`src/rtl/down_counter_4b.sv`:
```
// 4-bit loadable down counter with optional auto-reload and a sticky expiry flag.
// Ports:
//   clk    - clock, all state updates on the rising edge
//   rst    - asynchronous active-low reset
//   in     - load value, also captured as the reload value
//   ld     - load enable (wins over cnt)
//   cnt    - decrement enable, honoured only while running
//   reload - auto-reload select, sampled every cycle
//   count  - current count (registered)
//   zero   - count == 0 (combinational)
//   bout   - borrow-out for cascading, high in the cycle a zero-crossing action applies (combinational)
//   busy   - high while running (registered)
//   done   - sticky expiry flag, cleared only by ld or reset (registered)
module down_counter_4b (
  input  logic         clk,
  input  logic         rst,
  input  logic [3:0]   in,
  input  logic         ld,
  input  logic         cnt,
  input  logic         reload,
  output logic [3:0]   count,
  output logic         zero,
  output logic         bout,
  output logic         busy,
  output logic         done
);

  localparam int unsigned W = 4;

  typedef enum logic [1:0] {
    IDLE    = 2'd0,
    RUN     = 2'd1,
    EXPIRED = 2'd2
  } state_t;

  state_t         state;
  state_t         state_nxt;
  logic [W-1:0]   reload_val;
  logic [W-1:0]   count_nxt;
  logic [W-1:0]   reload_nxt;
  logic           done_nxt;

  // State and datapath registers
  always_ff @(posedge clk or negedge rst) begin
    if (!rst) begin
      state      <= IDLE;
      count      <= '0;
      reload_val <= '0;
      done       <= 1'b0;
      busy       <= 1'b0;
    end else begin
      state      <= state_nxt;
      count      <= count_nxt;
      reload_val <= reload_nxt;
      done       <= done_nxt;
      busy       <= (state_nxt == RUN);
    end
  end

  // Next-state and datapath update; ld takes priority over any decrement
  always_comb begin
    state_nxt  = state;
    count_nxt  = count;
    reload_nxt = reload_val;
    done_nxt   = done;

    if (ld) begin
      count_nxt  = in;
      reload_nxt = in;
      done_nxt   = 1'b0;
      // A zero load has nothing to count, so it expires straight away without raising done
      state_nxt  = (in != '0) ? RUN : EXPIRED;
    end else begin
      case (state)
        RUN: begin
          if (cnt) begin
            if (count > W'(1)) begin
              count_nxt = count - W'(1);
            end else if (count == W'(1)) begin
              count_nxt = '0;
              done_nxt  = 1'b1;
            end else if (reload) begin
              count_nxt = reload_val;
            end else begin
              state_nxt = EXPIRED;
            end
          end
        end
        default: begin
          // IDLE and EXPIRED ignore cnt and reload; only ld leaves them
        end
      endcase
    end
  end

  // Borrow fires only when the zero-crossing action really happens, so a
  // simultaneous ld (which pre-empts it) suppresses it
  assign zero = (count == '0);
  assign bout = (state == RUN) && zero && cnt && !ld;

endmodule

```
`config.mk`:
```
export PLATFORM = ihp-sg13g2
export DESIGN_NAME = down_counter_4b
export DESIGN_NICKNAME = d
export VERILOG_FILES = /design/src/rtl/down_counter_4b.sv
export SDC_FILE = /design/constraint.sdc
export NUM_CORES = 1
export LEC_CHECK = 0
export ABC_AREA = 1
export ABC_CLOCK_PERIOD_IN_PS = 2100
export BUFFER_PORTS_ARGS = -buffer_cell sg13g2_buf_4
export CORE_AREA = 35 35 98 101
export DETAILED_ROUTE_END_ITERATION = 16
export DIE_AREA = 0 0 133 136
export PLACE_DENSITY = 0.48
export SYNTH_ARGS = -nofsm -noshare
export SYNTH_HDL_FRONTEND = slang
export SYNTH_SLANG_ARGS = --single-unit
```
`constraint.sdc`:
```
create_clock -name clk -period 2.1 [get_ports clk]
set_clock_uncertainty 0.05 [all_clocks]
set_input_delay 0.21 -clock clk [delete_from_list [all_inputs] [get_ports clk]]
set_output_delay 0.21 -clock clk [all_outputs]
set_load 0.005 [all_outputs]
```
Yosys cells after proc, flatten, opt, wreduce, memory -nomap -nowiden
Cells that the tools add are included.
{"block": "classes", "add_sub_neg": 1, "n_lt_le_gt_ge": 1, "mux": 18, "n_reduce_logical": 12, "eq_ne": 4}
{"operator": "$mux 4", "n": 6}
{"operator": "$mux 2", "n": 7}
{"operator": "$reduce_bool 4->1", "n": 2}
{"operator": "$reduce_bool 2->1", "n": 3}
{"operator": "$mux 1", "n": 5}
{"operator": "$eq 2x1->1 const B", "n": 2}
{"operator": "$eq 4x1->1 const B", "n": 1}
{"operator": "$gt 4x1->1 const B", "n": 1}
{"operator": "$logic_not 4->1", "n": 1}
{"operator": "$reduce_and 4->1", "n": 1}
{"operator": "$sub 4x1->4 const B", "n": 1}
{"operator": "$logic_and 1x1->1", "n": 3}
{"operator": "$reduce_and 3->1", "n": 1}
{"operator": "$ne 2x2->1 const B", "n": 1}
{"operator": "$logic_not 1->1", "n": 1}
{"block": "totals", "out_inout_bits": 8, "input_bits": 9, "reg_bits": 12, "wordCells": 41}

Depth between registers and ports, before layout
Gate-level depths: netlist of the first run.
{"block": "logic_depth", "word_depth": 7, "mapped_depth": 8, "depth_no_buf": 8}

Worst setup path before layout of the first run
OpenSTA, ideal clock, no wires.
{"block": "synth_path", "kind": "reg-to-reg", "from": "register count[2]", "to": "register count[0]", "t_required_ns": 1.931, "path_stages_with_launch": 8, "slack_ns": 1.276, "arrival_ns": 0.654, "cell_sequence": "dfrbpq_1 > nor2_2 > nand2_2 > nor2b_2 > nor2_2 > nor2_2 > nand2_1 > nand3_1"}
{"block": "synth_via", "elab_chain_len": 6}
{"element": "start, declared", "line_no": "21", "text": "output logic [3:0] count,"}
{"element": "start signal, assigned", "line_no": "53", "text": "count <= count_nxt;"}
{"element": "parallel branches: the longest is 6 deep, another holds $gt 4x1->1"}
Several ways; the timed one is not identified. The select of a mux whose other input is x is not followed.
A chain may end at the register's enable or synchronous reset.

Worst setup path in the final report of the first run
{"block": "layout_path", "from": "register count[2]", "to": "output bout"}
{"block": "layout_via", "elab_chain_len": 4}
{"element": "$logic_not 4->1", "line_no": "98", "text": "assign zero = (count == '0);"}
{"element": "$logic_and 1x1->1 (3 in a row)", "line_no": "99", "text": "assign bout = (state == RUN) && zero && cnt && !ld;"}
{"element": "end, declared", "line_no": "23", "text": "output logic bout,"}
Every way passes these cells.

==> metrics.txt, run 1 <==
# TYPE chip_impl_metric gauge
chip_impl_info{name="status",value="finished clean"} 1
chip_impl_metric{name="clk_latency",unit="ns"} 0.17
chip_impl_info{name="critical_path_origin",value="count[2]$_DFFE_PN0P_"} 1
chip_impl_metric{name="timing.final.crit_share",unit=""} 0.558
chip_impl_info{name="regToRegStartpoint",value="count[2]$_DFFE_PN0P_"} 1
chip_impl_metric{name="cp.arrival",unit="ns"} 0.91
chip_impl_metric{name="postCtsResizedCells",unit=""} 0
chip_impl_info{name="layout_common_cells",value="sg13g2_nand2_1 (22), sg13g2_buf_4 (16), sg13g2_inv_1 (13)"} 1
chip_impl_metric{name="remaining_antenna_violation_count",unit=""} 0
chip_impl_metric{name="clock-sinks",unit=""} 12
chip_impl_metric{name="static-leakage-power",unit="uW"} 0.152
chip_impl_metric{name="worst_slew_pin_slew",unit="ns"} 0.227
chip_impl_metric{name="synth_seq_area_share",unit=""} 0.493
chip_impl_metric{name="min_period",unit="ns"} 1.17
chip_impl_info{name="synth_area_leader_cell",value="sg13g2_dfrbpq_1"} 1
chip_impl_metric{name="postPlaceCellArea",unit="mm^2"} 0.00143
chip_impl_metric{name="pin_count",unit=""} 17
chip_impl_info{name="rsz0062_at_grt",value="false"} 1
chip_impl_metric{name="ctsHoldBuffers",unit=""} 0
chip_impl_metric{name="first_global_vias",unit=""} 640
chip_impl_metric{name="route.detailed.drc",unit=""} 0
chip_impl_metric{name="critPathMaxFanout",unit=""} 6
chip_impl_info{name="critPathCapture",value="bout"} 1
chip_impl_info{name="terminus_of_the_critical_flop_to_flop_path",value="count[1]$_DFFE_PN0P_"} 1
chip_impl_metric{name="reg2reg_setup_slack",unit="ns"} 1.10
chip_impl_metric{name="layout.area.seq",unit="um^2"} 588
chip_impl_metric{name="drv_fanout",unit=""} 0
chip_impl_metric{name="fillers",unit=""} 262
chip_impl_metric{name="total_routing_resource_utilization_after_global_routing",unit=""} 0.0208
chip_impl_metric{name="timing.fmax",unit="MHz"} 853
chip_impl_metric{name="metal4_length",unit="um"} 16
chip_impl_metric{name="post_cts.repair.setup_buffers",unit=""} 0
chip_impl_metric{name="place.detailed.hpwl",unit="um"} 2200
chip_impl_info{name="layout_commonest_cell",value="sg13g2_nand2_1"} 1
chip_impl_metric{name="slew_violations",unit=""} 0
chip_impl_metric{name="maxSlewHeadroom",unit=""} 0.909
chip_impl_metric{name="floorplan.die_area",unit="mm^2"} 0.0181
chip_impl_metric{name="cpPeakStageDelay",unit="ns"} 0.23
chip_impl_info{name="crit_path_cell_trace",value="nor2_2 -> nand2_2 -> nor3_1 -> buf_4"} 1
chip_impl_metric{name="num-nets-final",unit=""} 119
chip_impl_metric{name="floorplan.initialDensity",unit=""} 0.313
chip_impl_metric{name="worst-r2r-cell-count",unit=""} 5
chip_impl_info{name="hold_class",value="input port to flip-flop"} 1
chip_impl_metric{name="finalHoldViolCount",unit=""} 0
chip_impl_metric{name="post-route-cell-area",unit="mm^2"} 0.00146
chip_impl_metric{name="grt_start_max_net_pins",unit=""} 9
chip_impl_info{name="cts_tree",value="done"} 1
chip_impl_metric{name="multi_input_area",unit="um^2"} 517
chip_impl_metric{name="tns",unit="ns"} 0
chip_impl_metric{name="post-synth-top-area-fraction",unit=""} 0.493
chip_impl_metric{name="std_cell_rows",unit=""} 16
chip_impl_metric{name="critPathRequiredTime",unit="ns"} 1.84
chip_impl_metric{name="cp.buffers_inverters",unit=""} 1
chip_impl_metric{name="area_delta_synth_final",unit="%"} 22.2
chip_impl_metric{name="post_route_cells_drive_above_1_share",unit=""} 0.250
chip_impl_info{name="worst_path_max_delay_cell",value="sg13g2_dfrbpq_1"} 1
chip_impl_info{name="critical_path.startpoint_type",value="flip-flop"} 1
chip_impl_metric{name="grt_antenna_before_repair",unit=""} 0
chip_impl_metric{name="dieWidth",unit="um"} 133
chip_impl_metric{name="synthCells",unit=""} 88
chip_impl_metric{name="cts-buffers-inserted",unit=""} 3
chip_impl_metric{name="synth-seq-cells",unit=""} 12
chip_impl_metric{name="diodes",unit=""} 0
chip_impl_metric{name="setup_ws_post_layout",unit="ns"} 0.927
chip_impl_metric{name="synthesis.area",unit="mm^2"} 0.00119
chip_impl_metric{name="die-height",unit="um"} 136
chip_impl_info{name="post_synth_main_area_contributors",value="sg13g2_dfrbpq_1 (49%), sg13g2_nand2_1 (13%), sg13g2_inv_1 (5.9%)"} 1
chip_impl_info{name="cpLargestDelayFamily",value="simple AND/OR/NAND/NOR gates"} 1
chip_impl_metric{name="max-vdd-ir-drop",unit="V"} 0.00295
chip_impl_metric{name="dr_wl_metal3",unit="um"} 1200
chip_impl_metric{name="grt_first_pass_wirelength",unit="um"} 3950
chip_impl_metric{name="htree_num_levels",unit=""} 1
chip_impl_metric{name="routed_wirelength",unit="um"} 2620
chip_impl_metric{name="cts.clk_slew.worst_paths",unit="ns"} 0.07
chip_impl_metric{name="overall_via_count_from_detail_route",unit=""} 578
chip_impl_metric{name="path_depth",unit=""} 4
chip_impl_info{name="cp-end-kind",value="primary output"} 1
chip_impl_metric{name="vias_per_cell",unit=""} 5.35
chip_impl_metric{name="metal2Wirelength",unit="um"} 1400
chip_impl_metric{name="postSynthNetCount",unit=""} 97
chip_impl_metric{name="nWellTaps",unit=""} 0
chip_impl_metric{name="distinct_cells_synth",unit=""} 16
chip_impl_info{name="clk_root_buffer_cell",value="sg13g2_buf_2"} 1
chip_impl_metric{name="drt_pre_antenna_iters",unit=""} 4
chip_impl_metric{name="finalSetupViolations",unit=""} 0
chip_impl_metric{name="routed_wire_length_per_instance",unit="um"} 24.2
chip_impl_info{name="worstSetupPathType",value="flip-flop to primary output"} 1
chip_impl_metric{name="design.core.area",unit="mm^2"} 0.00380
chip_impl_metric{name="clockBufferDepth",unit=""} 2
chip_impl_metric{name="cap_viol_max_count",unit=""} 0
chip_impl_metric{name="ys.warnings.count",unit=""} 1
chip_impl_metric{name="portBuffers",unit=""} 16
chip_impl_metric{name="syn_area_per_cell",unit="um^2"} 13.5
chip_impl_metric{name="detailedPlace.worstSlack",unit="ns"} 1.05
chip_impl_metric{name="gp_congestion",unit=""} 0.477
chip_impl_metric{name="drtIter0Drc",unit=""} 17
chip_impl_metric{name="overflow",unit=""} 0
chip_impl_metric{name="power.density",unit="mW/mm^2"} 376
## cells by family (layout without fill, tap and decap cells)
group	after synthesis	in the layout	share of synthesized area
compound gates	15	15	0.116
simple gates	46	46	0.318
flops	12	12	0.493
buf+inv	15	35	0.0731
## worst min path at each step
stage                                          from                         to  cells after the start
after detailed placement  reload_val[2]$_DFFE_PN0P_  reload_val[2]$_DFFE_PN0P_                      2
after floorplan           reload_val[3]$_DFFE_PN0P_  reload_val[3]$_DFFE_PN0P_                      2
after global placement    reload_val[2]$_DFFE_PN0P_  reload_val[2]$_DFFE_PN0P_                      2
final                                            ld           done$_DFFE_PN0P_                      2
after global routing                             ld           done$_DFFE_PN0P_                      2
after CTS                                        ld           done$_DFFE_PN0P_                      2
## cells in the mapped netlist
cell type,n
sg13g2_nand2_1,22
sg13g2_inv_1,13
sg13g2_a22oi_1,1
sg13g2_nor2_1,8
sg13g2_nand2b_1,1
sg13g2_nand3_1,5
sg13g2_buf_2,1
sg13g2_a21oi_1,7
sg13g2_dfrbpq_1,12
sg13g2_inv_2,1
sg13g2_nand2_2,2
sg13g2_nor2_2,3
sg13g2_nor2b_2,2
sg13g2_and2_1,1
sg13g2_o21ai_1,7
sg13g2_nor3_1,2
## stage by stage
step                 util  hold WS [ns]  power, uW  instances
floorplan               -         0.219        420         88
global placement    0.376         0.240        483        105
detailed placement  0.376         0.236        482        105
CTS                 0.383         0.123        556        108
global route        0.383         0.116        577        108
finish              0.383         0.128        548        108
## flip-flops by register name, indices dropped and copies added (netlist names)
name and cells:
state 2, reload_val 4, count 4, done 1, busy 1
## power breakdown
| group | switching, uW | internal (uW) |
|---|---|---|
| Sequential | 15.5 | 336 |
| Clock | 47.4 | 28.7 |
| Combinational | 62.8 | 57.4 |
## cell type report
class | count | share of cell area
inverters | 14 | 0.0535
multi-input cells | 61 | 0.355
repair buffers | 18 | 0.169
clock buffers | 3 | 0.0187
flip-flops and latches | 12 | 0.403
## per-layer routing
metal | share of wire | vias to the layer above | global-route usage
Metal5 | 0 | - | 0
Metal4 | 0.0061 | 0 | 0
Metal3 | 0.46 | 6 | 0.0379
Metal2 | 0.54 | 247 | 0.0461
Metal1 | - | 325 | -
Note: power is estimated with default switching activity, not from simulation.
==> run 2: changes to the inputs <==
--- a/config.mk
+++ b/config.mk
@@ -6,12 +6,12 @@
 export NUM_CORES = 1
 export LEC_CHECK = 0
 export ABC_AREA = 1
-export ABC_CLOCK_PERIOD_IN_PS = 2100
+export ABC_CLOCK_PERIOD_IN_PS = 1070
 export BUFFER_PORTS_ARGS = -buffer_cell sg13g2_buf_4
 export CORE_AREA = 35 35 98 101
 export DETAILED_ROUTE_END_ITERATION = 16
 export DIE_AREA = 0 0 133 136
-export PLACE_DENSITY = 0.48
+export PLACE_DENSITY = 0.5
 export SYNTH_ARGS = -nofsm -noshare
 export SYNTH_HDL_FRONTEND = slang
 export SYNTH_SLANG_ARGS = --single-unit
==> constraint.sdc (replaced) <==
create_clock -name clk -period 1.07 [get_ports clk]
set_clock_uncertainty 0.05 [all_clocks]
set_input_delay 0.107 -clock clk [delete_from_list [all_inputs] [get_ports clk]]
set_output_delay 0.107 -clock clk [all_outputs]
set_load 0.005 [all_outputs]
==> run 2 against run 1 <==
Net effect: sequential power grew 97%; non-clock buffer count grew 4; sequential share of layout area shrank 0.64 points; combinational power grew 110%; flip-flop and latch count is the same; power grew 100%; global-route usage grew 0.066 points; critical path depth is the same.
==> metrics.txt, run 2 (synthesized netlist as in run 1, its figures left out) <==
# TYPE chip_impl_metric gauge
chip_impl_info{name="status",value="finished clean"} 1
chip_impl_metric{name="p_int",unit="uW"} 841
chip_impl_metric{name="timing.final.crit_share",unit=""} 0.935
chip_impl_metric{name="fillers",unit=""} 254
chip_impl_metric{name="routed_wire_length_per_instance",unit="um"} 24.1
chip_impl_metric{name="power.density",unit="mW/mm^2"} 735
chip_impl_metric{name="grt_antenna_before_repair",unit=""} 0
chip_impl_metric{name="gp_congestion",unit=""} 0.482
chip_impl_info{name="clk_root_buffer_cell",value="sg13g2_buf_2"} 1
chip_impl_info{name="hold_class",value="input port to flip-flop"} 1
chip_impl_info{name="cpLargestDelayFamily",value="simple AND/OR/NAND/NOR gates"} 1
chip_impl_metric{name="num-nets-final",unit=""} 123
chip_impl_info{name="worst_path_max_delay_cell",value="sg13g2_dfrbpq_2"} 1
chip_impl_metric{name="cts-buffers-inserted",unit=""} 3
chip_impl_metric{name="seqPwrFrac",unit=""} 0.632
chip_impl_metric{name="overall_via_count_from_detail_route",unit=""} 614
chip_impl_metric{name="place.detailed.hpwl",unit="um"} 2190
chip_impl_info{name="layout_common_cells",value="sg13g2_nand2_1 (22), sg13g2_buf_4 (16), sg13g2_inv_1 (13)"} 1
chip_impl_metric{name="total_routing_resource_utilization_after_global_routing",unit=""} 0.0215
chip_impl_info{name="crit_path_cell_trace",value="nor2_2 -> nand2_2 -> nor3_1 -> buf_4"} 1
chip_impl_info{name="largest_registers",value="count: 4 flops, reload_val: 4 flops, state: 2 flops"} 1
chip_impl_metric{name="clk_latency",unit="ns"} 0.17
chip_impl_metric{name="cts.clk_slew.worst_paths",unit="ns"} 0.08
chip_impl_metric{name="ctsHoldBuffers",unit=""} 0
chip_impl_metric{name="drt_pre_antenna_iters",unit=""} 4
chip_impl_metric{name="power_switching_share",unit=""} 0.232
chip_impl_metric{name="cpPeakStageDelay",unit="ns"} 0.23
chip_impl_metric{name="remaining_antenna_violation_count",unit=""} 0
chip_impl_metric{name="portBuffers",unit=""} 16
chip_impl_metric{name="design.core.area",unit="mm^2"} 0.00380
chip_impl_metric{name="area_delta_synth_final",unit="%"} 25.0
chip_impl_metric{name="die-height",unit="um"} 136
chip_impl_metric{name="static-leakage-power",unit="uW"} 0.151
chip_impl_metric{name="tns",unit="ns"} 0
chip_impl_metric{name="floorplan.initialDensity",unit=""} 0.313
chip_impl_metric{name="finalSetupViolations",unit=""} 0
chip_impl_metric{name="clock_network_fraction_of_total_power",unit=""} 0.138
chip_impl_metric{name="nWellTaps",unit=""} 0
chip_impl_info{name="worstSetupPathType",value="flip-flop to primary output"} 1
chip_impl_metric{name="diodes",unit=""} 0
chip_impl_metric{name="overflow",unit=""} 0
chip_impl_metric{name="pin_count",unit=""} 17
chip_impl_metric{name="cap_viol_max_count",unit=""} 0
chip_impl_metric{name="maxSlewHeadroom",unit=""} 0.929
chip_impl_metric{name="slew_violations",unit=""} 0
chip_impl_metric{name="postPlaceCellArea",unit="mm^2"} 0.00144
chip_impl_metric{name="total_net_switching_power",unit="uW"} 254
chip_impl_metric{name="clock-sinks",unit=""} 12
chip_impl_metric{name="max-vdd-ir-drop",unit="V"} 0.00393
chip_impl_metric{name="critPathMaxFanout",unit=""} 5
chip_impl_metric{name="cp.arrival",unit="ns"} 0.84
chip_impl_metric{name="critPathRequiredTime",unit="ns"} 0.91
chip_impl_info{name="cp-end-kind",value="primary output"} 1
chip_impl_metric{name="route.detailed.drc",unit=""} 0
chip_impl_metric{name="post_route_cells_drive_above_1_share",unit=""} 0.259
chip_impl_info{name="critical_path.startpoint_type",value="flip-flop"} 1
chip_impl_metric{name="post-route-cell-area",unit="mm^2"} 0.00149
chip_impl_metric{name="min_period",unit="ns"} 1.00
chip_impl_metric{name="grt_first_pass_wirelength",unit="um"} 4170
chip_impl_metric{name="dieWidth",unit="um"} 133
chip_impl_metric{name="grt_start_max_net_pins",unit=""} 9
chip_impl_info{name="cts_tree",value="done"} 1
chip_impl_metric{name="first_global_vias",unit=""} 653
chip_impl_metric{name="htree_num_levels",unit=""} 1
chip_impl_metric{name="std_cell_rows",unit=""} 16
chip_impl_metric{name="timing.fmax",unit="MHz"} 1000
chip_impl_metric{name="routed_wirelength",unit="um"} 2700
chip_impl_metric{name="cp.buffers_inverters",unit=""} 1
chip_impl_metric{name="finalHoldViolCount",unit=""} 0
chip_impl_metric{name="drtIter0Drc",unit=""} 15
chip_impl_metric{name="vias_per_cell",unit=""} 5.48
chip_impl_metric{name="power.share.combinational",unit=""} 0.230
chip_impl_metric{name="floorplan.die_area",unit="mm^2"} 0.0181
chip_impl_metric{name="clockBufferDepth",unit=""} 2
chip_impl_info{name="layout_commonest_cell",value="sg13g2_nand2_1"} 1
chip_impl_metric{name="drv_fanout",unit=""} 0
chip_impl_metric{name="worst_slew_pin_slew",unit="ns"} 0.178
## run 2: cell count changes in the layout (fill, tap and decap cells not counted), sizes merged
cell / before / now
buf: 21 / 25
## run 2: cell type report
| class | count | area, um^2 | area share |
|---|---|---|---|
| Inverter | 14 | 78.0 | 0.0524 |
| Multi-Input combinational cell | 61 | 517 | 0.347 |
| Sequential cell | 12 | 591 | 0.397 |
| Clock buffer | 3 | 27.2 | 0.0183 |
| Timing Repair Buffer | 22 | 276 | 0.185 |
## run 2: path summary, 6_finish.rpt
check / depth (start not counted) / end / startpoint / slack [ns]
max: 4 / bout / count[2]$_DFFE_PN0P_ / 0.07
min: 2 / done$_DFFE_PN0P_ / ld / 0.04
max in group asynchronous: 2 / state[1]$_DFF_PN0_ / rst / 0.63
max reg2reg: 8 / count[3]$_DFFE_PN0P_ / count[2]$_DFFE_PN0P_ / 0.08
min reg2reg: 2 / reload_val[2]$_DFFE_PN0P_ / reload_val[2]$_DFFE_PN0P_ / 0.26
min in group asynchronous: 1 / count[1]$_DFFE_PN0P_ / rst / 0.09
## run 2: worst reg2reg max path: stages, from the launching register on
cell	delay [ns]
sg13g2_dfrbpq_2	0.23
sg13g2_nor2_2	0.10
sg13g2_nand2_2	0.09
sg13g2_buf_1	0.10
sg13g2_nor2b_2	0.08
sg13g2_nor2_2	0.08
sg13g2_nand2b_1	0.05
sg13g2_nand3_1	0.07
sg13g2_nand2_1	0.04
## run 2: repair_timing
action | in CTS | in global routing
hold endpoints to repair | 0 | 0
resized for setup | 1 | 1
endpoints found under the setup margin | 1 | 1
setup buffers | 0 | 3
## run 2: layer usage
metal | vias up | track usage | routed length [um]
Metal1 | 334 | - | -
Metal2 | 268 | 0.0472 | 1210
Metal3 | 12 | 0.0395 | 1400
Metal4 | 0 | 0 | 78
Metal5 | - | 0 | 0
## run 2: power groups by stage
stage / logic (uW) / clock network, uW / registers [uW]
after floorplan: 130 / 0 / 694
after global placement: 250 / 0 / 699
after detailed placement: 245 / 0 / 701
after CTS: 247 / 161 / 691
after global routing: 285 / 171 / 697
final: 252 / 152 / 692
## run 2: through the flow
stage | std cells | hold WS (ns) | power [uW] | setup WS (ns) | utilization
after floorplan | 88 | 0.154 | 824 | 0.246 | -
after global placement | 106 | 0.234 | 949 | 0.116 | 0.378
after detailed placement | 106 | 0.229 | 946 | 0.121 | 0.378
after CTS | 109 | 0.0391 | 1100 | 0.00996 | 0.385
after global routing | 112 | 0.0432 | 1150 | -0.00746 | 0.392
final | 112 | 0.0440 | 1100 | 0.0699 | 0.392
==> run 3: changes to the inputs <==
--- a/config.mk
+++ b/config.mk
@@ -8,10 +8,12 @@
 export ABC_AREA = 1
 export ABC_CLOCK_PERIOD_IN_PS = 1070
 export BUFFER_PORTS_ARGS = -buffer_cell sg13g2_buf_4
-export CORE_AREA = 35 35 98 101
+export CORE_AREA = 20 20 83 86
+export CTS_CLUSTER_SIZE = 6
 export DETAILED_ROUTE_END_ITERATION = 16
-export DIE_AREA = 0 0 133 136
+export DIE_AREA = 0 0 103 106
 export PLACE_DENSITY = 0.5
+export RECOVER_POWER = 50
 export SYNTH_ARGS = -nofsm -noshare
 export SYNTH_HDL_FRONTEND = slang
 export SYNTH_SLANG_ARGS = --single-unit
==> run 3 against run 2 <==
Net effect: hold slack improved by 0.025 ns; combinational power up 6%; die area down 40%; core utilization increased by 0.83 points; worst setup slack better by 0.020 ns; via count decreased by 0.33%; non-clock buffer count rose by 4; wire length is 10% lower; sequential share of layout area down 0.53 points; critical path depth unchanged; clock power fell by 3%; design area rose by 1.3%; critical endpoint unchanged.
==> metrics.txt, run 3 (synthesized netlist as in run 1, its figures left out) <==
# TYPE chip_impl_metric gauge
chip_impl_metric{name="p_int",unit="uW"} 850
chip_impl_metric{name="power.share.combinational",unit=""} 0.242
chip_impl_metric{name="static-leakage-power",unit="uW"} 0.147
chip_impl_metric{name="drv_fanout",unit=""} 0
chip_impl_metric{name="area_delta_synth_final",unit="%"} 26.6
chip_impl_metric{name="floorplan.initialDensity",unit=""} 0.316
chip_impl_metric{name="routed_wirelength",unit="um"} 2420
chip_impl_metric{name="design.core.area",unit="mm^2"} 0.00377
chip_impl_metric{name="remaining_antenna_violation_count",unit=""} 0
chip_impl_metric{name="critPathMaxFanout",unit=""} 4
chip_impl_metric{name="finalHoldViolCount",unit=""} 0
chip_impl_metric{name="hold-path-cell-count",unit=""} 3
chip_impl_metric{name="grt_start_max_net_pins",unit=""} 9
chip_impl_metric{name="total_net_switching_power",unit="uW"} 255
chip_impl_metric{name="grt_antenna_before_repair",unit=""} 0
chip_impl_metric{name="critPathRequiredTime",unit="ns"} 0.91
chip_impl_metric{name="floorplan.die_area",unit="mm^2"} 0.0109
chip_impl_info{name="worstSetupPathType",value="flip-flop to primary output"} 1
chip_impl_metric{name="maxSlewHeadroom",unit=""} 0.905
chip_impl_metric{name="nWellTaps",unit=""} 0
chip_impl_metric{name="overflow",unit=""} 0
chip_impl_info{name="largest_registers",value="count: 4 flops, reload_val: 4 flops, state: 2 flops"} 1
chip_impl_metric{name="clock-sinks",unit=""} 12
chip_impl_metric{name="cts.clk_slew.worst_paths",unit="ns"} 0.07
chip_impl_metric{name="post_route_cells_drive_above_1_share",unit=""} 0.259
chip_impl_info{name="layout_commonest_cell",value="sg13g2_nand2_1"} 1
chip_impl_metric{name="min_period",unit="ns"} 0.980
chip_impl_metric{name="metal2Wirelength",unit="um"} 1330
chip_impl_metric{name="worst_slew_pin_slew",unit="ns"} 0.238
chip_impl_metric{name="finalSetupViolations",unit=""} 0
chip_impl_metric{name="num-nets-final",unit=""} 127
chip_impl_metric{name="routed_wire_length_per_instance",unit="um"} 20.9
chip_impl_metric{name="ctsHoldBuffers",unit=""} 0
chip_impl_metric{name="tns",unit="ns"} 0
chip_impl_info{name="terminus_of_the_critical_flop_to_flop_path",value="busy$_DFF_PN0_"} 1
chip_impl_metric{name="gp_congestion",unit=""} 0.477
chip_impl_metric{name="max-vdd-ir-drop",unit="V"} 0.00356
chip_impl_metric{name="htree_num_levels",unit=""} 1
chip_impl_metric{name="clk_latency",unit="ns"} 0.17
chip_impl_metric{name="portBuffers",unit=""} 16
chip_impl_metric{name="dieWidth",unit="um"} 103
chip_impl_info{name="layout_common_cells",value="sg13g2_nand2_1 (22), sg13g2_buf_4 (14), sg13g2_inv_1 (12)"} 1
chip_impl_metric{name="post-route-cell-area",unit="mm^2"} 0.00151
chip_impl_metric{name="worst-r2r-cell-count",unit=""} 8
chip_impl_metric{name="timing.fmax",unit="MHz"} 1020
chip_impl_metric{name="cp.arrival",unit="ns"} 0.82
chip_impl_info{name="cts_tree",value="done"} 1
chip_impl_metric{name="vias_per_cell",unit=""} 5.28
chip_impl_info{name="clk_root_buffer_cell",value="sg13g2_buf_2"} 1
chip_impl_info{name="hold_class",value="input port to flip-flop"} 1
chip_impl_metric{name="die-height",unit="um"} 106
chip_impl_metric{name="power_switching_share",unit=""} 0.231
chip_impl_metric{name="overall_via_count_from_detail_route",unit=""} 612
chip_impl_metric{name="timing.final.crit_share",unit=""} 0.916
chip_impl_metric{name="postPlaceCellArea",unit="mm^2"} 0.00143
chip_impl_metric{name="clock_network_fraction_of_total_power",unit=""} 0.134
chip_impl_info{name="status",value="finished clean"} 1
chip_impl_metric{name="metal4_length",unit="um"} 27
chip_impl_metric{name="grt_first_pass_wirelength",unit="um"} 4020
chip_impl_metric{name="dr_wl_metal3",unit="um"} 1060
chip_impl_info{name="critical_path_origin",value="count[3]$_DFFE_PN0P_"} 1
chip_impl_info{name="regToRegStartpoint",value="count[3]$_DFFE_PN0P_"} 1
chip_impl_info{name="rsz0062_at_grt",value="false"} 1
chip_impl_metric{name="route.detailed.drc",unit=""} 0
chip_impl_info{name="critical_path.startpoint_type",value="flip-flop"} 1
chip_impl_metric{name="power.density",unit="mW/mm^2"} 732
chip_impl_metric{name="total_routing_resource_utilization_after_global_routing",unit=""} 0.0339
chip_impl_metric{name="first_global_vias",unit=""} 647
chip_impl_metric{name="std_cell_rows",unit=""} 16
chip_impl_metric{name="diodes",unit=""} 0
chip_impl_metric{name="drt_pre_antenna_iters",unit=""} 4
chip_impl_metric{name="cap_viol_max_count",unit=""} 0
chip_impl_metric{name="place.detailed.hpwl",unit="um"} 1900
chip_impl_metric{name="cts-buffers-inserted",unit=""} 3
chip_impl_metric{name="reg2reg_setup_slack",unit="ns"} 0.09
chip_impl_metric{name="drtIter0Drc",unit=""} 42
chip_impl_info{name="critPathCapture",value="bout"} 1
chip_impl_metric{name="slew_violations",unit=""} 0
chip_impl_info{name="cp-end-kind",value="primary output"} 1
chip_impl_metric{name="seqPwrFrac",unit=""} 0.624
chip_impl_metric{name="pin_count",unit=""} 17
chip_impl_metric{name="clockBufferDepth",unit=""} 2
[run 3: changes by cell type in the layout (fill, tap and decap cells not counted), sizes merged]
cell and change:
buf +4
[run 3: worst max-delay path: stages, from the launching register on]
cell             delay, ns
sg13g2_dfrbpq_1       0.21
sg13g2_nor2_2         0.10
sg13g2_nand2_2        0.08
sg13g2_nor3_1         0.13
sg13g2_buf_4          0.13
[run 3: timing repair]
item	4_1_cts	5_1_grt
setup buffers	3	5
resized for setup	0	3
pin swaps	0	1
cloned	0	0
endpoints found under the setup margin	1	7
[run 3: layer usage]
layer / part of all wire / vias to the layer above / GRT usage
Metal4: 0.011 / 0 / 0
Metal1: - / 341 / -
Metal5: 0 / - / 0
Metal3: 0.44 / 14 / 0.0533
Metal2: 0.55 / 257 / 0.0874
[run 3: layout make-up]
| cell class | instances | area, um^2 |
|---|---|---|
| Timing Repair Buffer | 26 | 294 |
| Sequential cell | 12 | 591 |
| Fill cell | 254 | 2260 |
| Multi-Input combinational cell | 61 | 517 |
| Clock buffer | 3 | 27.2 |
| Inverter | 14 | 79.8 |
[run 3: power by group through the flow]
| stage | Sequential, uW | Combinational [uW] | Clock [uW] |
|---|---|---|---|
| global placement | 701 | 241 | 0 |
| detailed placement | 702 | 237 | 0 |
| floorplan | 694 | 130 | 0 |
| CTS | 690 | 251 | 159 |
| finish | 690 | 268 | 148 |
| global route | 695 | 302 | 169 |
[run 3: how the worst min path moves through the flow]
stage,end,startpoint,slack (ns)
after floorplan,busy$_DFF_PN0_,rst,0.15
after global placement,reload_val[2]$_DFFE_PN0P_,reload_val[2]$_DFFE_PN0P_,0.24
after detailed placement,reload_val[2]$_DFFE_PN0P_,reload_val[2]$_DFFE_PN0P_,0.24
after CTS,reload_val[0]$_DFFE_PN0P_,in[0],0.06
after global routing,reload_val[0]$_DFFE_PN0P_,in[0],0.07
final,reload_val[0]$_DFFE_PN0P_,in[0],0.07
[run 3: stage by stage]
| stage | setup slack (ns) | std cells | power, uW | util | hold slack, ns |
|---|---|---|---|---|---|
| final | 0.0902 | 116 | 1110 | 0.400 | 0.0688 |
| after global routing | 0.00267 | 116 | 1170 | 0.400 | 0.0664 |
| after CTS | 0.0189 | 111 | 1100 | 0.393 | 0.0647 |
| after detailed placement | 0.100 | 105 | 938 | 0.379 | 0.235 |
| after global placement | 0.0948 | 105 | 942 | 0.379 | 0.235 |
| after floorplan | 0.246 | 88 | 824 | - | 0.154 |
